<file path="src/rtl/tdc_sum_sequencer.sv">
`default_nettype none
// ============================================================================
// Module : tdc_sum_sequencer
// Brief  : Frame controller that gathers per-channel TDC hits, launches the
//          summing pipeline once per frame and averages 2^LOG2_NAVG sums.
// Rev    : 1.0  initial release
// ============================================================================
module tdc_sum_sequencer #(
    parameter int LOG2_NAVG   = 2,
    parameter int COLLECT_TMO = 1000,
    parameter int SUM_TMO     = 15
) (
    input  logic         clk,
    input  logic         rst,
    input  logic         arm,
    input  logic [15:0]  ch_mask,
    input  logic [15:0]  ch_dval,
    input  logic [159:0] ch_int,
    input  logic [111:0] ch_frac,
    output logic         mlt_start,
    output logic [159:0] mlt_int,
    output logic [111:0] mlt_frac,
    input  logic [36:0]  mlt_sum,
    input  logic         mlt_dval,
    output logic [36:0]  res_data,
    output logic         res_valid,
    input  logic         res_ready,
    output logic         busy,
    output logic         err_tmo,
    output logic         err_ovr,
    output logic [7:0]   drop_cnt,
    input  logic         err_clr
);

    localparam int ACC_W   = 37 + LOG2_NAVG;
    localparam int TMO_MAX = (COLLECT_TMO > SUM_TMO) ? COLLECT_TMO : SUM_TMO;
    localparam int TMO_W   = $clog2(TMO_MAX);
    localparam int FRM_W   = LOG2_NAVG + 1;

    localparam logic [TMO_W-1:0] C_COLLECT_LAST = TMO_W'(COLLECT_TMO - 1);
    localparam logic [TMO_W-1:0] C_SUM_LAST     = TMO_W'(SUM_TMO - 1);
    localparam logic [FRM_W-1:0] C_NAVG         = FRM_W'(1) << LOG2_NAVG;

    typedef enum logic [2:0] {
        S_IDLE     = 3'd0,
        S_COLLECT  = 3'd1,
        S_LAUNCH   = 3'd2,
        S_WAIT_SUM = 3'd3,
        S_ACCUM    = 3'd4,
        S_OUTPUT   = 3'd5
    } state_t;

    state_t             state_q;
    logic [15:0]        mask_q;
    logic [15:0]        hit_q;
    logic [15:0]        hit_new;
    logic [15:0]        hit_d;
    logic [159:0]       int_q;
    logic [159:0]       int_d;
    logic [111:0]       frac_q;
    logic [111:0]       frac_d;
    logic [TMO_W-1:0]   tmo_q;
    logic [36:0]        sum_q;
    logic [ACC_W-1:0]   acc_q;
    logic [ACC_W-1:0]   acc_d;
    logic [FRM_W-1:0]   frame_q;
    logic [FRM_W-1:0]   frame_d;
    logic [36:0]        res_data_q;
    logic               res_valid_q;
    logic               mlt_start_q;
    logic               err_tmo_q;
    logic               err_ovr_q;
    logic [7:0]         drop_q;
    logic [7:0]         drop_d;
    logic               tmo_evt;
    logic               ovr_evt;

    always_comb begin
        hit_new = ch_dval & mask_q & ~hit_q;
        hit_d   = hit_q | hit_new;
        int_d   = int_q;
        frac_d  = frac_q;
        // Only the first strobe of a channel is latched; later ones see hit_q set.
        for (int i = 0; i < 16; i++) begin
            if (hit_new[i]) begin
                int_d[10*i +: 10] = ch_int[10*i +: 10];
                frac_d[7*i +: 7]  = ch_frac[7*i +: 7];
            end
        end
        acc_d   = acc_q + ACC_W'(sum_q);
        frame_d = frame_q + FRM_W'(1);
        drop_d  = (drop_q == 8'hFF) ? drop_q : drop_q + 8'd1;
        tmo_evt = ((state_q == S_COLLECT) && (hit_d != mask_q) && (tmo_q == C_COLLECT_LAST)) ||
                  ((state_q == S_WAIT_SUM) && !mlt_dval && (tmo_q == C_SUM_LAST));
        ovr_evt = arm && (state_q != S_IDLE);
    end

    always_ff @(posedge clk or negedge rst) begin
        if (!rst) begin
            state_q     <= S_IDLE;
            mask_q      <= '0;
            hit_q       <= '0;
            int_q       <= '0;
            frac_q      <= '0;
            tmo_q       <= '0;
            sum_q       <= '0;
            acc_q       <= '0;
            frame_q     <= '0;
            res_data_q  <= '0;
            res_valid_q <= 1'b0;
            mlt_start_q <= 1'b0;
            err_tmo_q   <= 1'b0;
            err_ovr_q   <= 1'b0;
            drop_q      <= '0;
        end else begin
            if (err_clr) begin
                err_tmo_q <= 1'b0;
                err_ovr_q <= 1'b0;
                drop_q    <= '0;
            end else begin
                if (tmo_evt) begin
                    err_tmo_q <= 1'b1;
                    drop_q    <= drop_d;
                end
                if (ovr_evt) begin
                    err_ovr_q <= 1'b1;
                end
            end

            mlt_start_q <= 1'b0;
            case (state_q)
                S_IDLE: begin
                    if (arm && (ch_mask != 16'h0000)) begin
                        mask_q  <= ch_mask;
                        hit_q   <= '0;
                        int_q   <= '0;
                        frac_q  <= '0;
                        tmo_q   <= '0;
                        state_q <= S_COLLECT;
                    end
                end
                S_COLLECT: begin
                    hit_q  <= hit_d;
                    int_q  <= int_d;
                    frac_q <= frac_d;
                    if (hit_d == mask_q) begin
                        mlt_start_q <= 1'b1;
                        state_q     <= S_LAUNCH;
                    end else if (tmo_q == C_COLLECT_LAST) begin
                        state_q <= S_IDLE;
                    end else begin
                        tmo_q <= tmo_q + TMO_W'(1);
                    end
                end
                S_LAUNCH: begin
                    tmo_q   <= '0;
                    state_q <= S_WAIT_SUM;
                end
                S_WAIT_SUM: begin
                    if (mlt_dval) begin
                        sum_q   <= mlt_sum;
                        state_q <= S_ACCUM;
                    end else if (tmo_q == C_SUM_LAST) begin
                        state_q <= S_IDLE;
                    end else begin
                        tmo_q <= tmo_q + TMO_W'(1);
                    end
                end
                S_ACCUM: begin
                    acc_q   <= acc_d;
                    frame_q <= frame_d;
                    if (frame_d == C_NAVG) begin
                        res_data_q  <= acc_d[ACC_W-1:LOG2_NAVG];
                        res_valid_q <= 1'b1;
                        state_q     <= S_OUTPUT;
                    end else begin
                        state_q <= S_IDLE;
                    end
                end
                S_OUTPUT: begin
                    if (res_ready) begin
                        res_valid_q <= 1'b0;
                        acc_q       <= '0;
                        frame_q     <= '0;
                        state_q     <= S_IDLE;
                    end
                end
                default: state_q <= S_IDLE;
            endcase
        end
    end

    assign mlt_start = mlt_start_q;
    assign mlt_int   = int_q;
    assign mlt_frac  = frac_q;
    assign res_data  = res_data_q;
    assign res_valid = res_valid_q;
    assign busy      = (state_q != S_IDLE);
    assign err_tmo   = err_tmo_q;
    assign err_ovr   = err_ovr_q;
    assign drop_cnt  = drop_q;

endmodule
`default_nettype wire

</file>
<file path="config.mk">
export PLATFORM = asap7
export DESIGN_NAME = tdc_sum_sequencer
export DESIGN_NICKNAME = d
export VERILOG_FILES = /design/src/rtl/tdc_sum_sequencer.sv
export SDC_FILE = /design/constraint.sdc
export NUM_CORES = 1
export LEC_CHECK = 0
export ABC_AREA = 1
export ABC_CLOCK_PERIOD_IN_PS = 1007
export BUFFER_PORTS_ARGS = -buffer_cell BUFx2_ASAP7_75t_R
export CAP_MARGIN = 20
export CORE_AREA = 1 1 25.4 25.6
export CORNER = WC
export CTS_CLUSTER_DIAMETER = 10
export CTS_CLUSTER_SIZE = 40
export DETAILED_ROUTE_END_ITERATION = 6
export DIE_AREA = 0 0 26.4 26.6
export GPL_TIMING_DRIVEN = 0
export PLACE_DENSITY = 0.95
export SLEW_MARGIN = 20
export SYNTH_ARGS = -nofsm -noshare
export SYNTH_HDL_FRONTEND = slang
export SYNTH_SLANG_ARGS = --single-unit
</file>
<file path="constraint.sdc">
# times in ps, capacitances in fF
create_clock -name clk -period 1007 [get_ports clk]
set_input_delay 50.35 -clock clk [delete_from_list [all_inputs] [get_ports clk]]
set_output_delay 50.35 -clock clk [all_outputs]
set_load 1 [all_outputs]
</file>
## Word level (Yosys, flattened, before mapping)

Cells that the tools add are included.

| cells by class | value |
|---|---|
| eq/ne operators | 37 |
| reductions and logical operators | 41 |
| bitwise logic cells | 4 |
| multiplexer cells | 67 |
| $add $sub $neg | 4 |

Operators with widths:

| kind | count |
|---|---|
| 160-bit case mux with 2 select lines | 1 |
| 112-bit case mux with 2 select lines | 1 |
| 10-bit two-way mux | 21 |
| 160-bit two-way mux | 1 |
| 112-bit two-way mux | 1 |
| 7-bit two-way mux | 16 |
| 39-bit case mux with 2 select lines | 1 |
| 3-bit AND reduction | 17 |
| 2-bit inequality test (second input constant) | 24 |
| 10-bit case mux with 4 select lines | 1 |
| 39-bit by 37-bit adder with 39-bit output | 1 |
| 39-bit two-way mux | 1 |
| 16-bit AND | 2 |
| 16-bit case mux with 2 select lines | 1 |
| 8-bit two-way mux | 3 |
| 3-bit two-way mux | 7 |
| 3-bit case mux with 6 select lines | 1 |
| 16-bit equality test | 1 |
| 16-bit two-way mux | 1 |
| 16-bit inequality test | 1 |
| 16-bit NOT | 1 |
| 16-bit bitwise OR | 1 |
| 16-bit nonzero test | 1 |
| 2-bit AND reduction | 6 |
| other kinds (23) | 41 |

| storage, ports and cells | value |
|---|---|
| register bits after elaboration | 445 |
| word-level logic and storage cells | 198 |
| input port bits | 347 |

## Longest topological paths before layout

Gate-level depths: netlist of the first run.

| depth | value |
|---|---|
| word-level depth | 9 |
| mapped depth | 14 |
| mapped depth without buffers | 14 |

## Worst setup path before layout of the first run

No wires, ideal clock.

| path | value |
|---|---|
| path type | reg2reg |
| from | reg acc_q[1] |
| to | reg res_data_q[18] (netlist: res_data[18]) |
| stages on the path, launching flop included | 13 |
| arrival | 503.0 ps |
| setup slack | 470.0 ps |
| data required time | 972.9 ps |
| cell sequence | DFFASRHQNx1 INVx1 FAx1 INVx1 NAND2x1 AOI21x1 INVx1 NOR2x1 OAI21x1 NAND2x1 XNOR2x2 NAND2x1 OA21x2 |

| on the way | value |
|---|---|
| longest elaborated chain between the ends | 1 |

Ends and longest elaborated chain:

| what | RTL line | RTL |
|---|---|---|
| start: declaration | 64 | `logic [ACC_W-1:0] acc_q;` |
| start signal: assignment | 107 | `acc_q <= '0;` |
| start signal: assignment | 170 | `acc_q <= acc_d;` |
| start signal: assignment | 183 | `acc_q <= '0;` |
| 39-bit by 37-bit adder with 39-bit output | 90 | `acc_d = acc_q + ACC_W'(sum_q);` |
| end signal: assignment | 173 | `res_data_q <= acc_d[ACC_W-1:LOG2_NAVG];` |
| end: declaration | 68 | `logic [36:0] res_data_q;` |

Every way passes these cells.
A chain may end at the register's enable or synchronous reset.

## Worst setup path in the final report of the first run

| path | value |
|---|---|
| from | reg state_q[0] |
| to | reg frac_q[105] (netlist: mlt_frac[105]) |

| on the way | value |
|---|---|
| longest elaborated chain between the ends | 3 |
| elaborated cells on any way between the ends | 7 |
| classes of those cells | 3 x eq/ne; 1 x mux; 3 x reduce/logical |

Ends and longest elaborated chain:

| what | RTL line | RTL |
|---|---|---|
| start: declaration | 53 | `state_t state_q;` |
| start signal: assignment | 100 | `state_q <= S_IDLE;` |
| start signal: assignment | 139 | `state_q <= S_COLLECT;` |
| start signal: assignment | 148 | `state_q <= S_LAUNCH;` |
| 3-bit by 1-bit equality test with 1-bit output / 3-bit zero test (equally long branches) | 131 | `case (state_q)` |
| 2-bit inequality test (no source line) / 2-bit nonzero test (equally long branches) | -- |  |
| 3-bit AND reduction (no source line) | -- |  |
| end signal: assignment | 145 | `frac_q <= frac_d;` |
| end: declaration | 60 | `logic [111:0] frac_q;` |

Several ways; a longest one is shown, not always the timed one.

==> impl_metrics.ini, run 1 <==
[finish]
syn2layout_area_growth_pct = 39.45
ff_latch_area_sq_um = 168.7
finalNetCount = 4816
multiInputGateArea_sq_um = 150.8
final_layout_size_suffix_gt1_share_pct = 39.03
antenna_cells = 0
nFillCells = 1831
fin_area_sq_um = 490.4

[sta]
hold_violations = 6
slew_violations = 0
max_freq_ghz = 1.559
fin_setup_tns_ps = 0
rsz0062_at_grt = false
period_minus_slack_ps = 641.2
skew_ps = 24.57
finalCritPeriodShare_pct = 63.68
holdWs_ps = -5.848
setup_viol = 0
worst_slew_pin_slew_ps = 146.1
slew_headroom_pct = 54.34

[setup_path]
reg2regPathDepth = 10
path_depth = 10
cp.arrival_ps = 746
critPathMaxStageDelay_ps = 126
critPathMostFrequentCell = AND3x1
critPathMaxFanout = 10
r2r-start = state_q[0]
crit_path_cell_trace = INVx2 > AND3x1 > BUFx3 > AND3x1 > AND2x2 > NOR2x1 > INVx2 > BUFx3 > AND3x1 > AO21x1
crit_required_ps = 1112
critPathSlowestCell = DFFASRHQNx1
cp_top_family = simple AND/OR/NAND/NOR gates
crit_type = reg -> reg
timing.rr.end = mlt_frac[105]
start_kind = flop
crit_path_end_kind = flop
r2r_setup_slack_ps = 366
worst-path-buf-inv = 4

[power]
switchingPower_mw = 1.140
ir_drop_v = 0.002623
seqPwrFrac_pct = 28.4
clkPwrFrac_pct = 11.6
internal-power_mw = 1.317
cellPowerDensity_nw_per_um2 = 5019
swShare_pct = 46.30
p_total_mw = 2.462
power.leakage_nw = 4951
combinationalPowerShare_pct = 60.1

[detailed_routing]
drt_first_pass_iters = 5
totalWireLength_um = 15210
drc_errors = 0
ant_nets = 0
wl_m3_um = 6961
via_per_inst = 8.015
dr_wl_m4_um = 3292
num_vias = 37360
wl_per_cell_um = 3.264
first_iter_violations = 1270
m2Wirelength_um = 3163

[place]
placed_area_sq_um = 428.5
port_buffers = 668
globalplace.congestion = 0.6842
hpwlAfterDp_um = 8678

[worst_hold_path]
hold_depth = 5
hold_start = ch_int[115]
hold_path_end = mlt_int[115]
hp-class = in -> reg

[floorplan]
ios = 669
core_area_sq_um = 591.8
die_h_um = 26.60
rows = 90
die_width_um = 26.40
initial_core_util_pct = 59.43
die-area_sq_um = 702.2

[global_routing]
grt-ovfl-total = 0
grt_usage_pct = 24.56
grt_max_degree = 57
grt_pass1_vias = 32880
grt_pass1_wl_um = 20810

[status]
status = finished with violations
violations = negative hold slack

[synth]
synth_cell_type_count = 32
syn-instance-count = 2616
synth_area_per_cell_sq_um = 0.1344
synth_area_sq_um = 351.7
seq_area_frac_synth_pct = 47.97
yosysWarnings = 1
ys_ff_latch = 445

[clock_tree]
cts_tree = done
clk_latency_ps = 147
clk_pin_slew_ps = 51
root_buffer = BUFx8
post-cts-setup-buffers = 0
cts_sinks = 445
cts_buffers = 21
hold_buffers = 707
clock_path_buffers = 3
htree_levels = 1

[run]
drv_cap = 0
==> cells in the mapped netlist <==
master	instances	area share [%]
AND2x2	53	1.3
AND2x4	1	0.041
AND3x1	317	7.9
AND4x1	12	0.35
AND5x1	2	0.066
AO21x1	375	9.3
AO22x1	6	0.22
AO32x1	10	0.33
AOI211x1	1	0.050
AOI21x1	100	3.3
BUFx12f	1	0.075
BUFx2	96	2.0
BUFx3	16	0.40
DFFASRHQNx1	445	48
FAx1	1	0.058
INVx1	514	6.4
INVx2	18	0.30
MAJx2	13	0.49
NAND2x1	133	3.3
NAND3x1	11	0.50
NOR2x1	203	5.0
NOR2x2	9	0.37
NOR3x1	4	0.18
OA21x2	25	0.73
OAI21x1	122	4.0
OAI22x1	16	0.66
OR2x2	10	0.25
OR3x1	10	0.25
OR4x1	5	0.15
TIEHIx1	1	0.012
XNOR2x2	18	0.82
XOR2x2	68	3.1
==> layout by cell type (no fill, tap or decap), drive strengths merged, types with 10 or more instances in the layout <==
cell type and n:
AO21 375, XOR2 68, AND2 54, BUF 1520
XNOR2 18, TIEHI 445, NOR2 212, AND3 317
NAND3 11, OAI21 122, OAI22 16, INV 539
DFFASRHQN 445, OR2 10, OR3 10, NAND2 133
AND4 12, MAJ 13, AO32 10, OA21 25
AOI21 100
==> metrics by stage <==
stage	utilization (%)	instances	hold WS (ps)	setup WS, ps
after floorplan	-	3060	22.10	470.0
after global placement	71.82	3908	82.64	-454.9
after detailed placement	72.41	3916	70.66	410.2
after CTS	82.85	4659	0.04895	401.2
after global routing	82.87	4661	-3.967	356.1
final	82.87	4661	-5.848	365.8
==> kinds of logic after synthesis <==
logic type / share of synthesized area (%)
AO/OA/AOI/OAI: 18.68
XOR/XNOR: 3.922
adder cells (fa/ha/maj): 0.5431
buffers and inverters: 9.154
flip-flops: 47.97
other: 0.01244
AND/OR/NAND/NOR: 19.72
==> registers in the layout, summed over array words and instances (netlist names), 10 cells and up <==
name      flops
hit_q        16
tmo_q        10
res_data     37
mask_q       16
acc_q        39
mlt_int     160
sum_q        37
mlt_frac    112
==> worst max path at each step <==
| stage | end | slack, ps | start |
|---|---|---|---|
| 2_1_floorplan | res_data[18] | 470 | acc_q[1] |
| 3_3_place_gp | mlt_frac[106] | -455 | rst |
| 3_5_place_dp | mlt_int[158] | 410 | state_q[0] |
| 4_1_cts | mlt_int[158] | 401 | state_q[0] |
| 5_1_grt | mlt_frac[105] | 356 | state_q[0] |
| 6_report | mlt_frac[105] | 366 | state_q[0] |
==> power groups by stage <==
| stage | Sequential, mW | Clock [mW] | Combinational, mW |
|---|---|---|---|
| after floorplan | 0.675 | 0 | 1.01 |
| after global placement | 0.689 | 0 | 1.30 |
| after detailed placement | 0.687 | 0 | 1.32 |
| after CTS | 0.679 | 0.273 | 1.38 |
| after global routing | 0.702 | 0.290 | 1.50 |
| final | 0.698 | 0.284 | 1.48 |
==> worst register-to-register path: cells and delay by family (launching register included) <==
| kind | cells | stage delay, ps |
|---|---|---|
| AO/OA/AOI/OAI | 1 | 34 |
| AND/OR/NAND/NOR | 5 | 248 |
| flip-flops | 1 | 126 |
| buffers and inverters | 4 | 204 |
==> per-layer routing <==
layer | vias up | global-route usage, % | share of wire, %
M7 | - | 0.1115 | 0.053
M6 | 6 | 0.5812 | 0.48
M5 | 76 | 14.16 | 11
M4 | 1390 | 13.52 | 22
M3 | 6084 | 49.36 | 46
M2 | 18240 | 44.52 | 21
M1 | 11560 | - | -
==> final cells by class <==
class / instances / share of cell area [%]
Sequential cell: 445 / 34.40
Multi-Input combinational cell: 1525 / 30.74
Timing Repair Buffer: 1385 / 21.19
Inverter: 532 / 4.798
Tie cell: 445 / 3.969
Buffer: 113 / 1.766
Clock buffer: 22 / 1.299
Tap cell: 180 / 1.070
Clock inverter: 14 / 0.7670
No activity file was read; power rests on OpenSTA's default activity.
==> inputs of run 2 (changes only) <==
Settings changed: ABC_CLOCK_PERIOD_IN_PS 1007 to 620, CORE_AREA 1 1 25.4 25.6 to 1 1 26.4 26.6, DIE_AREA 0 0 26.4 26.6 to 0 0 27.4 27.6, PLACE_DENSITY 0.95 to 0.94.
Clock period 1007 ps to 620 ps, I/O delays scaled along.
==> run 2 against run 1 <==
Against the previous run: the run ends with negative hold slack, negative setup slack unresolved; maximum frequency rose by 1.0%; die area is 7.7% higher; sequential share of layout area is 1.8 points lower; largest cell class unchanged.
==> impl_metrics.ini, run 2 (same netlist as run 1, synthesis figures left out) <==
[finish]
final_layout_size_suffix_gt1_share_pct = 43.31
fin_area_sq_um = 518.2
largest_register_ffs = 160
antenna_cells = 0
layout_common_cells = BUFx2 (1803), INVx1 (514), DFFASRHQNx1 (445), TIEHIx1 (445), AO21x1 (375)
finalNetCount = 5148
layout_commonest_cell = BUFx2
final_cells = 5050
syn2layout_area_growth_pct = 47.36

[place]
hpwlAfterDp_um = 8762
dp_cells = 3972
port_buffers = 668
globalplace.congestion = 0.6612
dp_slack_ps = 24.71
placed_area_sq_um = 430.2

[run]
drv_cap = 0

[setup_path]
critPathMaxStageDelay_ps = 125
critPathMaxFanout = 10
critPathSlowestCell = DFFASRHQNx1
crit_path_end_kind = flop
crit_type = reg -> reg
worst-path-buf-inv = 5
cp_top_family = simple AND/OR/NAND/NOR gates
crit_required_ps = 723
crit_path_cell_trace = INVx2 > AND3x1 > BUFx2 > AND4x1 > NOR2x2 > INVx3 > BUFx3 > AND3x1 > BUFx2 > AO21x1
start_kind = flop
cp.arrival_ps = 737

[detailed_routing]
drt_first_pass_iters = 6
via_per_inst = 8.067
wl_per_cell_um = 3.403
drc_errors = 0
totalWireLength_um = 17180
num_vias = 40740
ant_nets = 0
first_iter_violations = 1347

[clock_tree]
htree_levels = 1
root_buffer = BUFx8
clock_path_buffers = 3
cts_buffers = 22
clk_latency_ps = 148
cts_tree = done
cts_sinks = 445
clk_pin_slew_ps = 38

[global_routing]
grt_pass1_vias = 33980
grt_max_degree = 63
grt-ovfl-total = 0
grt_pass1_wl_um = 21420
grt_usage_pct = 23.47

[power]
combinationalPowerShare_pct = 60.7
ir_drop_v = 0.004340
power.leakage_nw = 5578
cellPowerDensity_nw_per_um2 = 8091
internal-power_mw = 2.235
seqPwrFrac_pct = 27.3
clkPwrFrac_pct = 12.0
switchingPower_mw = 1.952
swShare_pct = 46.56

[status]
violations = negative hold slack, negative setup slack
status = finished with violations

[floorplan]
die_width_um = 27.40
ios = 669
die-area_sq_um = 756.2
die_h_um = 27.60
initial_core_util_pct = 54.71
rows = 94
core_area_sq_um = 642.8

[sta]
holdWs_ps = -2.712
max_freq_ghz = 1.575
finalCritPeriodShare_pct = 102.4
period_minus_slack_ps = 634.7
hold_violations = 2
setup_ws_ps = -14.72
worst_slew_pin_slew_ps = 150.0
skew_ps = 25.44
slew_violations = 0
setup_viol = 9
fin_setup_tns_ps = -37.61
slew_headroom_pct = 53.13

[worst_hold_path]
hp-class = in -> reg
-- run 2: per-layer routing --
layer | global-route usage [%] | vias up | wire [um]
M6 | 0.2028 | 57 | 140
M7 | 0.7240 | - | 139
M4 | 13.62 | 1897 | 3672
M1 | - | 12230 | -
M2 | 41.31 | 19350 | 3456
M3 | 47.04 | 7048 | 7665
M5 | 13.97 | 155 | 2109
-- run 2: worst paths after layout --
kind	startpoint	endpoint	slack [ps]	cells past startpoint
setup reg to reg	state_q[0]	mlt_frac[31]	-15	10
hold / removal	ch_frac[27]	mlt_frac[27]	-3	5
hold reg to reg	frame_q[2]	frame_q[2]	86	1
setup / recovery	state_q[0]	mlt_frac[31]	-15	10
max in group asynchronous	rst	mlt_int[44]	286	10
min in group asynchronous	rst	acc_q[5]	17	6
-- run 2: power groups by stage --
stage | clock network [mW] | registers (mW) | logic, mW
after floorplan | 0 | 1.10 | 1.64
after global placement | 0 | 1.12 | 2.11
after detailed placement | 0 | 1.12 | 2.15
after CTS | 0.482 | 1.10 | 2.29
after global routing | 0.512 | 1.15 | 2.57
final | 0.503 | 1.14 | 2.55
-- run 2: worst register-to-register path: stages, from the launching register on --
cell and delay (ps):
DFFASRHQNx1 125, INVx2 35, AND3x1 48, BUFx2 59, AND4x1 77, NOR2x2 47
INVx3 43, BUFx3 55, AND3x1 49, BUFx2 30, AO21x1 33
-- run 2: stage by stage --
step                power [mW]  util (%)
finish                   4.193     80.62
floorplan                2.739         -
detailed placement       3.263     66.92
global placement         3.232     66.38
CTS                      3.877     77.87
global route             4.232     80.62
-- run 2: what timing repair did --
action | CTS | global route
setup endpoints to repair | 0 | 132
resized for setup | 0 | 16
hold buffers | 805 | 207
endpoints found under the hold margin | 541 | 110
setup buffers | 0 | 28
-- run 2: final cells by class --
| type | count | area (sq um) |
|---|---|---|
| flip-flops and latches | 445 | 168.7 |
| multi-input cells | 1525 | 150.9 |
| repair buffers | 1718 | 128.3 |
| fillers | 1943 | 124.5 |
| inverters | 532 | 23.72 |
| tie cells | 445 | 19.46 |
| plain buffers | 111 | 8.500 |
| clock buffers | 25 | 7.217 |
| well taps | 236 | 6.882 |
| clock inverters | 13 | 4.476 |
==> inputs of run 3 (changes only) <==
Settings changed: RECOVER_POWER set to 100.
==> run 3 against run 2 <==
Against the previous run: the flow finishes with violations (negative hold slack, max-slew violations, negative setup slack); largest power group unchanged; register-to-register slack got worse by 2 ps; critical path depth is the same; via count is essentially flat; combinational power about the same; clock skew increased by 0.43 ps; worst setup slack lost 2.4 ps; routed wire length barely moved; clock power is essentially flat.
==> impl_metrics.ini, run 3 (same netlist as run 1, synthesis figures left out) <==
[detailed_routing]
first_iter_violations = 1265
via_per_inst = 8.065
m2Wirelength_um = 3437
drt_first_pass_iters = 6
dr_wl_m4_um = 3696
wl_per_cell_um = 3.402
drc_errors = 0
num_vias = 40730
ant_nets = 0
totalWireLength_um = 17180
wl_m3_um = 7650

[sta]
max_freq_ghz = 1.570
finalCritPeriodShare_pct = 102.8
slew_violations = 219
holdWs_ps = -2.714
slew_headroom_pct = -30.75
hold_violations = 2
setup_viol = 12
worst_slew_pin_slew_ps = 418.4
skew_ps = 25.87
setup_ws_ps = -17.12
period_minus_slack_ps = 637.1

[setup_path]
timing.rr.end = mlt_frac[31]
start_kind = flop
crit_path_end_kind = flop
r2r_setup_slack_ps = -17
critPathMaxFanout = 10
crit_required_ps = 722
cp.arrival_ps = 739
reg2regPathDepth = 10
r2r-start = state_q[0]
crit_type = reg -> reg

[finish]
ff_latch_area_sq_um = 168.7
syn2layout_area_growth_pct = 46.59
layout_common_cells = BUFx2 (1810), INVx1 (515), DFFASRHQNx1 (445), TIEHIx1 (445), AO21x1 (375)
finalNetCount = 5148
layout_commonest_cell = BUFx2
largest_register_ffs = 160
multiInputGateArea_sq_um = 150.9
nFillCells = 1963
antenna_cells = 0
final_layout_size_suffix_gt1_share_pct = 43.29

[status]
status = finished with violations
violations = negative hold slack, max-slew violations, negative setup slack

[clock_tree]
cts_sinks = 445
cts_buffers = 22
cts_tree = done
root_buffer = BUFx8
htree_levels = 1
clk_pin_slew_ps = 37
clock_path_buffers = 3
clk_latency_ps = 148

[worst_hold_path]
hp-class = in -> reg
hold_start = ch_frac[27]
hold_depth = 5
hold_path_end = mlt_frac[27]

[place]
hpwlAfterDp_um = 8762
dp_slack_ps = 24.71
port_buffers = 668
globalplace.congestion = 0.6612

[global_routing]
grt-ovfl-total = 0
grt_max_degree = 63
grt_usage_pct = 23.47
grt_pass1_wl_um = 21420
grt_pass1_vias = 33980

[power]
power.leakage_nw = 5512
ir_drop_v = 0.004340
cellPowerDensity_nw_per_um2 = 8122

[floorplan]
die-area_sq_um = 756.2
die_width_um = 27.40
initial_core_util_pct = 54.71
die_h_um = 27.60
ios = 669
rows = 94
core_area_sq_um = 642.8

[run]
drv_cap = 0
run 3: what timing repair did:
action | in CTS | in global routing
setup buffers | 0 | 28
resized for setup | 0 | 16
endpoints found under the hold margin | 541 | 110
hold buffers | 805 | 207
endpoints found under the setup margin | 0 | 132
run 3: layer usage:
layer / up-vias / global-route usage (%) / part of all wire, %
M7: - / 0.7240 / 0.80
M3: 7039 / 47.04 / 45
M6: 59 / 0.2028 / 0.72
M2: 19360 / 41.31 / 20
M4: 1915 / 13.62 / 22
M1: 12230 / - / -
M5: 128 / 13.97 / 12
run 3: final cells by class:
cell class,instances,area share [%]
multi-input combinational,1525,29.28
buffer,111,1.649
tie,445,3.775
clock buffer,25,1.400
inverter,532,4.598
clock inverter,13,0.8682
timing repair buffer,1718,24.38
sequential,445,32.72
tap,236,1.335
run 3: worst max-delay path by stage:
stage / from / end / slack, ps / cells past startpoint
global route: state_q[0] / mlt_frac[31] / -15 / 10
finish: state_q[0] / mlt_frac[31] / -17 / 10
detailed placement: state_q[2] / state_q[0] / 25 / 9
CTS: state_q[0] / mlt_frac[106] / 9 / 11
global placement: rst / mlt_frac[7] / -862 / 1
floorplan: acc_q[1] / res_data[18] / 83 / 12
run 3: per-stage QoR:
| stage | cells | TNS [ps] | total power, mW | cell area (sq um) | utilization, % |
|---|---|---|---|---|---|
| after floorplan | 3060 | 0 | 2.739 | 371.1 | - |
| after global placement | 3964 | -360184 | 3.232 | 426.7 | 66.38 |
| after detailed placement | 3972 | 0 | 3.263 | 430.2 | 66.92 |
| after CTS | 4815 | 0 | 3.877 | 500.5 | 77.87 |
| after global routing | 5050 | -92.33 | 4.228 | 515.5 | 80.21 |
| final | 5050 | -58.81 | 4.187 | 515.5 | 80.21 |
run 3: power breakdown:
part	internal (mW)	total, mW	switching (mW)
clock	0.219	0.502	0.283
combinational	1.06	2.54	1.48
sequential	0.954	1.14	0.189
run 3: worst max-delay path: stages, from the launching register on:
cell	delay [ps]
DFFASRHQNx1	125
INVx2	35
AND3x1	48
BUFx2	59
AND4x1	76
NOR2x2	46
INVx3	39
BUFx3	53
AND3x1	47
BUFx2	31
AO21x1	33
